[src/rtl/rf_spi_rx_packer.sv]
// SDO capture and word packer for the RF transceiver: skips a header, packs bits MSB/LSB-first
// into WORD_W-bit words and buffers them in a first-word fall-through FIFO.
module rf_spi_rx_packer #(
    parameter int unsigned WORD_W = 8,
    parameter int unsigned DEPTH  = 16,
    parameter int unsigned SKIP_W = 5
) (
    input  logic                       clk_i,
    input  logic                       rst_ni,
    input  logic                       cs_n_i,
    input  logic                       bit_strb_i,
    input  logic                       sdo_i,
    input  logic [SKIP_W-1:0]          skip_bits_i,
    input  logic                       msb_first_i,
    input  logic                       flush_partial_i,
    input  logic                       flush_i,
    input  logic                       ovf_clr_i,
    output logic [WORD_W-1:0]          rx_data_o,
    output logic                       rx_valid_o,
    input  logic                       rx_ready_i,
    output logic [$clog2(DEPTH+1)-1:0] count_o,
    output logic                       full_o,
    output logic                       empty_o,
    output logic                       overflow_o,
    output logic                       frame_done_o
);

    localparam int unsigned BitCntW = (WORD_W > 2) ? $clog2(WORD_W) : 1;
    localparam int unsigned PtrW    = $clog2(DEPTH);
    localparam int unsigned CountW  = $clog2(DEPTH + 1);

    localparam logic [BitCntW:0]   WordWL  = (BitCntW + 1)'(WORD_W);
    localparam logic [BitCntW-1:0] LastBit = BitCntW'(WORD_W - 1);

    typedef enum logic [1:0] {StIdle, StSkip, StShift} state_e;

    state_e              state_q, state_d;
    logic                cs_n_q;
    logic [SKIP_W-1:0]   skip_q, skip_d;
    logic                msb_q, msb_d;
    logic [BitCntW-1:0]  bit_cnt_q, bit_cnt_d;
    logic [WORD_W-1:0]   sh_q, sh_d;
    logic                frame_done_q, frame_done_d;

    logic                frame_start, frame_end, strb_ok;
    logic [WORD_W-1:0]   sh_next, partial_word;
    logic [BitCntW:0]    pad_amt;
    logic                push;
    logic [WORD_W-1:0]   push_data;

    assign frame_start = cs_n_q & ~cs_n_i;
    assign frame_end   = ~cs_n_q & cs_n_i;
    assign strb_ok     = bit_strb_i & ~cs_n_i;
    assign sh_next     = msb_q ? {sh_q[WORD_W-2:0], sdo_i} : {sdo_i, sh_q[WORD_W-1:1]};

    // Shifting the captured bits into place also zero-fills the missing positions.
    assign pad_amt      = WordWL - {1'b0, bit_cnt_q};
    assign partial_word = msb_q ? (sh_q << pad_amt) : (sh_q >> pad_amt);

    always_comb begin
        state_d      = state_q;
        skip_d       = skip_q;
        msb_d        = msb_q;
        bit_cnt_d    = bit_cnt_q;
        sh_d         = sh_q;
        frame_done_d = 1'b0;
        push         = 1'b0;
        push_data    = '0;
        case (state_q)
            StIdle: begin
                if (frame_start) begin
                    skip_d    = skip_bits_i;
                    msb_d     = msb_first_i;
                    bit_cnt_d = '0;
                    sh_d      = '0;
                    state_d   = (skip_bits_i != '0) ? StSkip : StShift;
                end
            end
            StSkip: begin
                if (frame_end) begin
                    frame_done_d = 1'b1;
                    state_d      = StIdle;
                end else if (strb_ok) begin
                    skip_d = skip_q - SKIP_W'(1);
                    if (skip_q == SKIP_W'(1)) state_d = StShift;
                end
            end
            StShift: begin
                if (frame_end) begin
                    frame_done_d = 1'b1;
                    state_d      = StIdle;
                    if ((bit_cnt_q != '0) && flush_partial_i) begin
                        push      = 1'b1;
                        push_data = partial_word;
                    end
                end else if (strb_ok) begin
                    sh_d = sh_next;
                    if (bit_cnt_q == LastBit) begin
                        push      = 1'b1;
                        push_data = sh_next;
                        bit_cnt_d = '0;
                    end else begin
                        bit_cnt_d = bit_cnt_q + BitCntW'(1);
                    end
                end
            end
            default: state_d = StIdle;
        endcase
        if (flush_i) begin
            state_d      = StIdle;
            frame_done_d = 1'b0;
            push         = 1'b0;
        end
    end

    always_ff @(posedge clk_i or negedge rst_ni) begin
        if (!rst_ni) begin
            state_q      <= StIdle;
            cs_n_q       <= 1'b1;
            skip_q       <= '0;
            msb_q        <= 1'b0;
            bit_cnt_q    <= '0;
            sh_q         <= '0;
            frame_done_q <= 1'b0;
        end else begin
            state_q      <= state_d;
            cs_n_q       <= cs_n_i;
            skip_q       <= skip_d;
            msb_q        <= msb_d;
            bit_cnt_q    <= bit_cnt_d;
            sh_q         <= sh_d;
            frame_done_q <= frame_done_d;
        end
    end

    // FIFO
    logic [WORD_W-1:0] mem_q [DEPTH];
    logic [PtrW-1:0]   wr_ptr_q, wr_ptr_d, rd_ptr_q, rd_ptr_d;
    logic [CountW-1:0] count_q, count_d;
    logic              overflow_q, overflow_d;
    logic              pop, wr_en, drop;

    assign empty_o    = (count_q == '0);
    assign full_o     = (count_q == CountW'(DEPTH));
    assign rx_valid_o = ~empty_o;
    assign rx_data_o  = empty_o ? '0 : mem_q[rd_ptr_q];
    assign count_o    = count_q;
    assign overflow_o = overflow_q;
    assign frame_done_o = frame_done_q;

    assign pop   = rx_valid_o & rx_ready_i;
    assign wr_en = push & (~full_o | pop);
    assign drop  = push & full_o & ~pop;

    always_comb begin
        wr_ptr_d   = wr_ptr_q;
        rd_ptr_d   = rd_ptr_q;
        count_d    = count_q;
        overflow_d = overflow_q;
        if (flush_i) begin
            wr_ptr_d   = '0;
            rd_ptr_d   = '0;
            count_d    = '0;
            overflow_d = 1'b0;
        end else begin
            if (wr_en) wr_ptr_d = wr_ptr_q + PtrW'(1);
            if (pop)   rd_ptr_d = rd_ptr_q + PtrW'(1);
            count_d = count_q + CountW'(wr_en) - CountW'(pop);
            // A new drop outranks a simultaneous clear.
            if (drop)           overflow_d = 1'b1;
            else if (ovf_clr_i) overflow_d = 1'b0;
        end
    end

    always_ff @(posedge clk_i or negedge rst_ni) begin
        if (!rst_ni) begin
            wr_ptr_q   <= '0;
            rd_ptr_q   <= '0;
            count_q    <= '0;
            overflow_q <= 1'b0;
        end else begin
            wr_ptr_q   <= wr_ptr_d;
            rd_ptr_q   <= rd_ptr_d;
            count_q    <= count_d;
            overflow_q <= overflow_d;
        end
    end

    always_ff @(posedge clk_i) begin
        if (wr_en) mem_q[wr_ptr_q] <= push_data;
    end

endmodule

[config.mk]
export PLATFORM = ihp-sg13g2
export DESIGN_NAME = rf_spi_rx_packer
export DESIGN_NICKNAME = d
export VERILOG_FILES = /design/src/rtl/rf_spi_rx_packer.sv
export SDC_FILE = /design/constraint.sdc
export NUM_CORES = 1
export LEC_CHECK = 0
export ABC_AREA = 1
export BUFFER_PORTS_ARGS = -buffer_cell sg13g2_buf_1
export CAP_MARGIN = 10
export CORE_UTILIZATION = 54
export DETAILED_ROUTE_END_ITERATION = 7
export GPL_TIMING_DRIVEN = 1
export HOLD_SLACK_MARGIN = 0.05
export PLACE_DENSITY = 0.79
export SETUP_SLACK_MARGIN = 0.4
export SYNTH_ARGS = -nofsm -noshare
export SYNTH_HDL_FRONTEND = slang
export SYNTH_SLANG_ARGS = --single-unit
export TNS_END_PERCENT = 100
[constraint.sdc]
create_clock -name clk_i -period 3.1 [get_ports clk_i]
set_input_delay 0.465 -clock clk_i [delete_from_list [all_inputs] [get_ports clk_i]]
set_output_delay 0.465 -clock clk_i [all_outputs]
set_load 0.01 [all_outputs]
==> results of run 1 <==
==> worst max-delay path, stage by stage (launching register included) <==
cell and delay [ns]:
dfrbpq_1 0.22, inv_1 0.15, buf_1 0.18, buf_1 0.23, buf_1 0.23, a21oi_1 0.08
a221oi_1 0.23, o21ai_1 0.10, a21oi_1 0.09, buf_1 0.12
==> flip-flops by register name, summed over array words and instances, names as in the netlist, 2 cells and up <==
| register | cells |
|---|---|
| bit_cnt_q | 3 |
| count_o | 5 |
| mem_q | 128 |
| rd_ptr_q | 4 |
| sh_q | 8 |
| skip_q | 5 |
| state_q | 2 |
| wr_ptr_q | 4 |
==> power by group <==
part / total, µW / switching [µW] / internal, µW
logic: 923 / 631 / 292
registers: 3130 / 81.4 / 3050
clock network: 2220 / 686 / 1530
total: 6270 / 1400 / 4870
==> through the flow <==
stage	worst slack, ns	instance area (µm²)	hold WS, ns	instances
detailed placement	0.892	16500	0.281	1209
global placement	0.957	16500	0.277	1209
finish	0.643	18100	0.238	1261
CTS	0.676	18100	0.219	1261
floorplan	1.56	16300	0.266	1146
global route	0.515	18100	0.211	1261
==> area by class of cell <==
type	count	area share (%)
Inverter	78	2.41
Multi-Input combinational cell	712	34.7
Clock buffer	49	8.33
Clock inverter	3	0.0904
Sequential cell	163	44.2
Tie cell	128	5.14
Timing Repair Buffer	128	5.14
==> Yosys cell counts (all sizes together) <==
cell    number
a21o         2
a21oi      150
a221oi      24
a22oi       16
and3         2
buf         65
dfrbpq     163
inv         78
mux2         2
nand2      180
nand2b       8
nand3       19
nand4        6
nor2       116
nor2b       24
nor3        20
nor4         1
o21ai      139
tiehi        1
xnor2        3
==> per-layer routing <==
metal   part of all wire [%]  wire (µm)
Metal2                    51      15600
Metal3                    43      13100
Metal4                   5.4       1630
Metal5                 0.073         22
==> cell families after synthesis <==
| kind of cell | Yosys count |
|---|---|
| and+or+nand+nor | 376 |
| AOI/OAI and AO/OA | 331 |
| DFF | 163 |
| buffers and inverters | 143 |
| xor gates and xnor gates | 3 |
| muxes | 2 |
| other | 1 |
==> final timing paths <==
| path | start | end | cells past startpoint |
|---|---|---|---|
| max | rd_ptr_q[2]$_DFFE_PN0P_ | rx_data_o[3] | 9 |
| min | ovf_clr_i | overflow_o$_DFFE_PN0P_ | 2 |
| max reg2reg | bit_cnt_q[0]$_DFFE_PN0P_ | mem_q[7][1]$_DFFE_PP_ | 11 |
| min reg2reg | mem_q[2][2]$_DFFE_PP_ | mem_q[2][2]$_DFFE_PP_ | 2 |
| max in group asynchronous | rst_ni | count_o[3]$_DFF_PN0_ | 4 |
| min in group asynchronous | rst_ni | sh_q[3]$_DFFE_PN0P_ | 1 |
==> results.txt, run 1 <==
Req. time, crit path -> 2.63 ns
filler instances -> 1377
WP data arrival -> 1.99 ns
power density over cell area -> 347 nW/µm²
FF+latch count, synth -> 163
Metal2 GRT Util -> 25.3%
final setup fails -> 0
cells after synthesis -> 1019
Slew HR -> 82.7%
total track usage -> 9.86%
CTS sink cnt -> 163
Syn. warnings -> 1
outcome -> finished with violations
VDD IR max -> 13.9 mV
failing checks -> max-fanout violations
largest family of logic cells by synthesized area -> compound AO/OA/AOI/OAI gates
GR peak layer -> Metal2
Num CTS Buffers -> 49
max-fanout violation count -> 1
Die Wd -> 204 µm
DR vias/cell -> 6.10
core area -> 28000 µm²
most frequent cells in the layout -> nand2_1 (165), dfrbpq_1 (163), a21oi_1 (148)
mux contribution to synthesized area -> 0.235%
mapped cell area -> 15400 µm²
setup TNS -> 0 ns
post-synthesis simple-gate area fraction -> 19.5%
post-CTS sizing -> 0
Netlist cell types -> 29
final worst path period share -> 79.3%
Clock Latency Late Sink -> 0.37 ns
top cell type's share of synthesized area -> 51.8%
Syn Area/Cell -> 15.1 µm²
xor and xnor fraction of the mapped netlist area -> 0.283%
CTS tree -> built
Final Skew -> 0.00647 ns
Antenna Nets Post-Route -> 0
TAP cells -> 0
Worst-Margin Slew -> 0.435 ns
initial antenna violation count -> 0
Power, Total -> 6270 µW
drt drc -> 0
DP HPWL -> 23000 µm
H-tree depth -> 5
RSZ-0062 raised after global routing -> no
Compound-Gate Fraction of Synth Area -> 20.6%
Layout Nets -> 1275
Routed WL per cell -> 24.0 µm
final hold violations -> 0
Post-Route WL -> 30300 µm
clock root cell -> buf_8
GRT overflow -> 0
area of the multi-input gates -> 6260 µm²
DR pass1 iterations -> 4
Reg area -> 7990 µm²
clock slew seen by the registers of the worst setup and hold paths -> 0.03 ns
Critical Path Source Type -> register
FF-to-FF setup slack -> 1.09 ns
Site Rows -> 44
Post-CTS Setup Bufs -> 0
CP Capture Type -> primary output
most common cell after layout, fill and taps aside -> nand2_1
Vias -> 7694
area leader, netlist -> dfrbpq_1
gpl congestion -> 0.526
DIE AREA -> 41600 µm²
vias in the first global route -> 7555
Starting Density -> 55.0%
Synth area leaders -> dfrbpq_1 (52%), a21oi_1 (8.7%), o21ai_1 (8.2%)
worst-path maximum fanout -> 8
hold bufs inserted after CTS -> 0
Die Y -> 204 µm
Leak -> 0.729 µW
clock buffer depth -> 3
# diodes -> 0
Area growth, synth to finish -> 17.2%
Slew Limit Fails -> 0
grt Metal4 use -> 0.0107%
Finished Core Util -> 64.4%
critical path class -> reg2out
share of cells above drive strength 1 -> 6.74%
largest net degree at the start of global routing -> 17
sequential fraction of the synthesis area -> 51.8%
Final min period -> 2.46 ns
first-pass GRT wire length -> 48400 µm
Starting DRT DRC Count -> 542
I/O Buffers -> 32
Max Cap Violations -> 0
Metal3 GRT Util -> 15.3%
Top-Level Pins -> 33
worst hold-check path type -> in2reg
fmax -> 0.407 GHz
Power figures use the tool's default switching activity.
==> inputs of run 2 (changes only) <==
--- a/config.mk
+++ b/config.mk
@@ -12,7 +12,7 @@
 export DETAILED_ROUTE_END_ITERATION = 7
 export GPL_TIMING_DRIVEN = 1
 export HOLD_SLACK_MARGIN = 0.05
-export PLACE_DENSITY = 0.79
+export PLACE_DENSITY = 0.82
 export SETUP_SLACK_MARGIN = 0.4
 export SYNTH_ARGS = -nofsm -noshare
 export SYNTH_HDL_FRONTEND = slang
==> constraint.sdc (replaced) <==
create_clock -name clk_i -period 2.05 [get_ports clk_i]
set_input_delay 0.3075 -clock clk_i [delete_from_list [all_inputs] [get_ports clk_i]]
set_output_delay 0.3075 -clock clk_i [all_outputs]
set_load 0.01 [all_outputs]
==> run 2 against run 1 <==
Net effect:
- the run still ends with max-fanout violations unresolved
- sequential power increased by 52%
- combinational power grew 89%
- register-to-register slack got worse by 0.62 ns
- worst hold slack worse by 0.13 ns
- count of clock-buffer cells in the layout unchanged
- clock skew grew 0.00087 ns
- largest power group unchanged
- total power rose by 58%
- via count is 3.8% higher
- cell area up 5.9%
- first-iteration DRC count up 5.4%
- largest cell class unchanged
- final cell count is 4.0% higher
- sequential share of layout area decreased by 2.4 points
==> results.txt, run 2 (same netlist as run 1, synthesis figures left out) <==
Net Sw Frac -> 23.0%
clock slew seen by the registers of the worst setup and hold paths -> 0.03 ns
first-pass GRT wire length -> 49700 µm
failing checks -> max-fanout violations
CTS sink cnt -> 163
Die Wd -> 204 µm
share of cells above drive strength 1 -> 15.1%
DP HPWL -> 22700 µm
gpl congestion -> 0.473
DIE AREA -> 41600 µm²
most common cell after layout, fill and taps aside -> nand2_1
Internal -> 7610 µW
worst hold-check path type -> in2reg
Antenna Nets Post-Route -> 0
max reg flops -> 128
fmax -> 0.559 GHz
power density over cell area -> 517 nW/µm²
Clock Latency Late Sink -> 0.37 ns
initial antenna violation count -> 0
setup TNS -> 0 ns
Top-Level Pins -> 33
Area growth, synth to finish -> 24.1%
Final Skew -> 0.00734 ns
crit-path cells -> buf_8, buf_16, buf_16, nor2b_2, a21oi_2, a221oi_1, o21ai_1, a21oi_1, buf_2
top flop regs -> mem_q x128, sh_q x8
I/O Buffers -> 32
Leak -> 0.691 µW
H-tree depth -> 5
Final min period -> 1.79 ns
Finished Core Util -> 68.2%
Req. time, crit path -> 1.74 ns
placed cells -> 1215
final worst path period share -> 87.3%
final hold violations -> 0
Slew HR -> 84.7%
Crit-path slowest cell -> dfrbpq_2
clock share of power -> 34.1%
post-route insts no fill -> 1311
Layout Nets -> 1325
DR pass1 iterations -> 4
CP peak stage delay -> 0.23 ns
Post-Route WL -> 32100 µm
most frequent cells in the layout -> nand2_1 (162), dfrbpq_1 (155), o21ai_1 (139), a21oi_1 (139), tiehi (128)
Vias -> 7988
max-fanout violation count -> 1
Starting Density -> 55.0%
Die Y -> 204 µm
Critical Path Source Type -> register
Slew Limit Fails -> 0
CP Capture Type -> primary output
Site Rows -> 44
RSZ-0062 raised after global routing -> yes
GRT overflow -> 0
sequential share of power -> 48.3%
DR vias/cell -> 6.09
Max Cap Violations -> 0
Starting DRT DRC Count -> 571
clock buffer depth -> 3
vias in the first global route -> 7679
clock root cell -> buf_8
largest net degree at the start of global routing -> 17
buffers plus inverters on the worst setup path -> 4
total track usage -> 10.2%
delay-heaviest family, CP -> compound AO/OA/AOI/OAI gates
VDD IR max -> 13.5 mV
final setup fails -> 0
Worst-Margin Slew -> 0.384 ns
Num CTS Buffers -> 49
CTS tree -> built
worst-path maximum fanout -> 8
outcome -> finished with violations
drt drc -> 0
WP data arrival -> 1.48 ns
Crit path top cell by count -> buf_16
critical path class -> reg2out
Sw Pwr -> 2270 µW
Gate power share -> 17.6%
Largest Register -> mem_q
# diodes -> 0
Routed WL per cell -> 24.5 µm
TAP cells -> 0
core area -> 28000 µm²
[run 2: cell count changes in the layout (fill, tap and decap cells not counted), sizes merged]
cell         previous run  this run
buf                   177       226
dlygate4sd3             0         1
[run 2: worst register-to-register path, stage delays in order (launching register included)]
cell and delay, ns:
dfrbpq_1 0.25, nand2_2 0.12, nor2b_2 0.07, nand2_2 0.08, a21oi_2 0.11, nand2_2 0.13, nor2_2 0.11, nand2_2 0.13
nor2_2 0.11, nand2_2 0.06, buf_1 0.14, o21ai_1 0.12
[run 2: routing by layer]
metal   share of wire [%]  vias to the layer above  GRT usage, %  wire length, µm
Metal1                  -                     4025             -                -
Metal2                 54                     3659          26.8            17200
Metal3                 41                      300          15.1            13200
Metal4                5.2                        4        0.0535             1670
Metal5               0.14                        -        0.0588               44
[run 2: through the flow]
step	setup WS [ns]	hold WS (ns)	area, µm²	power (µW)
floorplan	0.671	0.266	16300	5770
global placement	0.322	0.275	16700	6110
detailed placement	0.246	0.280	16700	6140
CTS	0.259	0.0709	18800	9720
global route	0.170	0.0868	19100	10200
finish	0.261	0.105	19100	9880
[run 2: cell type report]
| type | count | area, µm² |
|---|---|---|
| fill | 1284 | 8900 |
| sequential | 163 | 8000 |
| multi-input combinational | 712 | 6370 |
| timing repair buffer | 178 | 1840 |
| clock buffer | 49 | 1500 |
| tie | 128 | 929 |
| inverter | 78 | 464 |
| clock inverter | 3 | 16.3 |
[run 2: timing repair]
item	CTS	global route
endpoints found under the hold margin	0	1
pin swaps	19	40
hold buffers	0	1
setup buffers	21	22
resized for setup	77	47
setup endpoints to repair	91	123
[run 2: power by group through the flow]
stage,Clock (µW),Sequential (µW),Combinational [µW]
global route,3530,4790,1900
detailed placement,0,4790,1360
finish,3370,4770,1740
CTS,3380,4760,1580
global placement,0,4780,1330
floorplan,0,4730,1040
[run 2: worst paths after layout]
path,slack [ns],from,endpoint,cells after the start
worst min register to register,0.29,mem_q[13][5]$_DFFE_PP_,mem_q[13][5]$_DFFE_PP_,2
worst max register to register,0.47,bit_cnt_q[1]$_DFFE_PN0P_,mem_q[7][6]$_DFFE_PP_,11
min in group asynchronous,0.19,rst_ni,sh_q[6]$_DFFE_PN0P_,1
max in group asynchronous,1.37,rst_ni,rd_ptr_q[3]$_DFFE_PN0P_,3
worst max-delay path,0.26,rd_ptr_q[0]$_DFFE_PN0P_,rx_data_o[2],9
worst min-delay path,0.10,msb_first_i,msb_q$_DFFE_PN0P_,3
==> inputs of run 3 (changes only) <==
--- a/config.mk
+++ b/config.mk
@@ -8,6 +8,7 @@
 export ABC_AREA = 1
 export BUFFER_PORTS_ARGS = -buffer_cell sg13g2_buf_1
 export CAP_MARGIN = 10
+export CORE_MARGIN = 30
 export CORE_UTILIZATION = 54
 export DETAILED_ROUTE_END_ITERATION = 7
 export GPL_TIMING_DRIVEN = 1
==> run 3 against run 2 <==
Net effect:
- the run still ends with max-fanout violations unresolved
- sequential cell count unchanged
- maximum frequency fell by 1.6%
- die area grew 26%
- critical path type unchanged
==> results.txt, run 3 (same netlist as run 1, synthesis figures left out) <==
outcome -> finished with violations
failing checks -> max-fanout violations
DR pass1 iterations -> 5
clock slew seen by the registers of the worst setup and hold paths -> 0.02 ns
gpl congestion -> 0.491
Starting Density -> 55.0%
Slew Limit Fails -> 0
Final Cell Area -> 19200 µm²
clock buffer depth -> 3
core area -> 28000 µm²
Max Cap Violations -> 0
Starting DRT DRC Count -> 482
I/O Buffers -> 32
final hold violations -> 0
most common cell after layout, fill and taps aside -> nand2_1
Power, Total -> 9820 µW
final worst path period share -> 88.7%
Worst-Margin Slew -> 0.367 ns
Routed WL per cell -> 24.9 µm
crit-path cells -> buf_2, nor2_2, buf_2, buf_8, a221oi_1, a221oi_1, nor2_1, nor2_2, buf_2
CTS sink cnt -> 163
max reg flops -> 128
Crit path top cell by count -> buf_2
Slew HR -> 85.4%
Die Y -> 229 µm
clock root cell -> buf_8
Crit-path slowest cell -> dfrbpq_2
GRT overflow -> 0
VDD IR max -> 15.3 mV
total track usage -> 8.26%
Antenna Nets Post-Route -> 0
DR vias/cell -> 6.16
Clock Latency Late Sink -> 0.38 ns
Req. time, crit path -> 1.74 ns
setup TNS -> 0 ns
Top-Level Pins -> 33
first-pass GRT wire length -> 50700 µm
CP Capture Type -> primary output
Largest Register -> mem_q
Vias -> 8133
TAP cells -> 0
top flop regs -> mem_q x128, sh_q x8
H-tree depth -> 5
CTS tree -> built
Area growth, synth to finish -> 24.3%
WP data arrival -> 1.51 ns
most frequent cells in the layout -> nand2_1 (160), dfrbpq_1 (156), o21ai_1 (139), a21oi_1 (139), tiehi (128)
max-fanout violation count -> 1
drt drc -> 0
initial antenna violation count -> 0
worst hold-check path type -> in2reg
fmax -> 0.550 GHz
CP peak stage delay -> 0.23 ns
Cell Area, Placed -> 16600 µm²
power density over cell area -> 513 nW/µm²
DP HPWL -> 23300 µm
worst-path maximum fanout -> 6
# diodes -> 0
Num CTS Buffers -> 49
Leak -> 0.686 µW
Final min period -> 1.82 ns
largest net degree at the start of global routing -> 17
RSZ-0062 raised after global routing -> yes
Final Skew -> 0.00863 ns
critical path class -> reg2out
vias in the first global route -> 7821
share of cells above drive strength 1 -> 15.1%
Site Rows -> 44
DIE AREA -> 52400 µm²
Die Wd -> 229 µm
delay-heaviest family, CP -> buffers and inverters
Critical Path Source Type -> register
buffers plus inverters on the worst setup path -> 4
final setup fails -> 0
Layout Nets -> 1335
Post-Route WL -> 32900 µm
[run 3: power breakdown]
group,internal (µW),total (µW),switching [µW]
clock network,2320,3360,1050
logic,653,1710,1060
registers,4610,4750,134
total,7580,9820,2240
[run 3: final timing paths]
kind,to,slack [ns],cells past startpoint,from
max,rx_data_o[5],0.23,9,rd_ptr_q[0]$_DFFE_PN0P_
min,overflow_o$_DFFE_PN0P_,0.09,2,ovf_clr_i
max reg2reg,wr_ptr_q[1]$_DFFE_PN0P_,0.44,15,bit_cnt_q[1]$_DFFE_PN0P_
min reg2reg,mem_q[6][0]$_DFFE_PP_,0.29,2,mem_q[6][0]$_DFFE_PP_
max in group asynchronous,overflow_o$_DFFE_PN0P_,1.34,3,rst_ni
min in group asynchronous,count_o[0]$_DFF_PN0_,0.28,1,rst_ni
[run 3: cell type report]
| cell class | instances | area [µm²] |
|---|---|---|
| multi-input combinational | 712 | 6380 |
| tie | 128 | 929 |
| clock buffer | 49 | 1500 |
| sequential | 163 | 8000 |
| fill | 1291 | 8860 |
| clock inverter | 3 | 16.3 |
| timing repair buffer | 188 | 1850 |
| inverter | 78 | 477 |
[run 3: routing by layer]
metal   vias up  track usage [%]  routed length (µm)
Metal5        -                0                  14
Metal4        2            0.396                2260
Metal3      365             12.3               13600
Metal2     3731             21.4               17100
Metal1     4035                -                   -
[run 3: per-stage QoR]
step	std cells	setup WS [ns]	hold slack, ns	utilization (%)
after global routing	1321	0.108	0.0659	68.4
after CTS	1291	0.248	0.0616	67.0
final	1321	0.231	0.0869	68.4
after global placement	1217	0.307	0.275	59.3
after detailed placement	1217	0.205	0.280	59.3
after floorplan	1146	0.671	0.266	-
[run 3: worst reg2reg max path, delay by kind of cell, from the launching register on]
family	cells	stage delay, ns
compound gates	1	0.11
buf+inv	7	0.51
flops	1	0.22
simple gates	7	0.63
[run 3: what timing repair did]
| action | 4_1_cts | 5_1_grt |
|---|---|---|
| setup buffers | 22 | 30 |
| setup endpoints to repair | 113 | 141 |
| hold buffers | 0 | 0 |
| gates resized for setup | 104 | 35 |
| pin swaps | 30 | 28 |
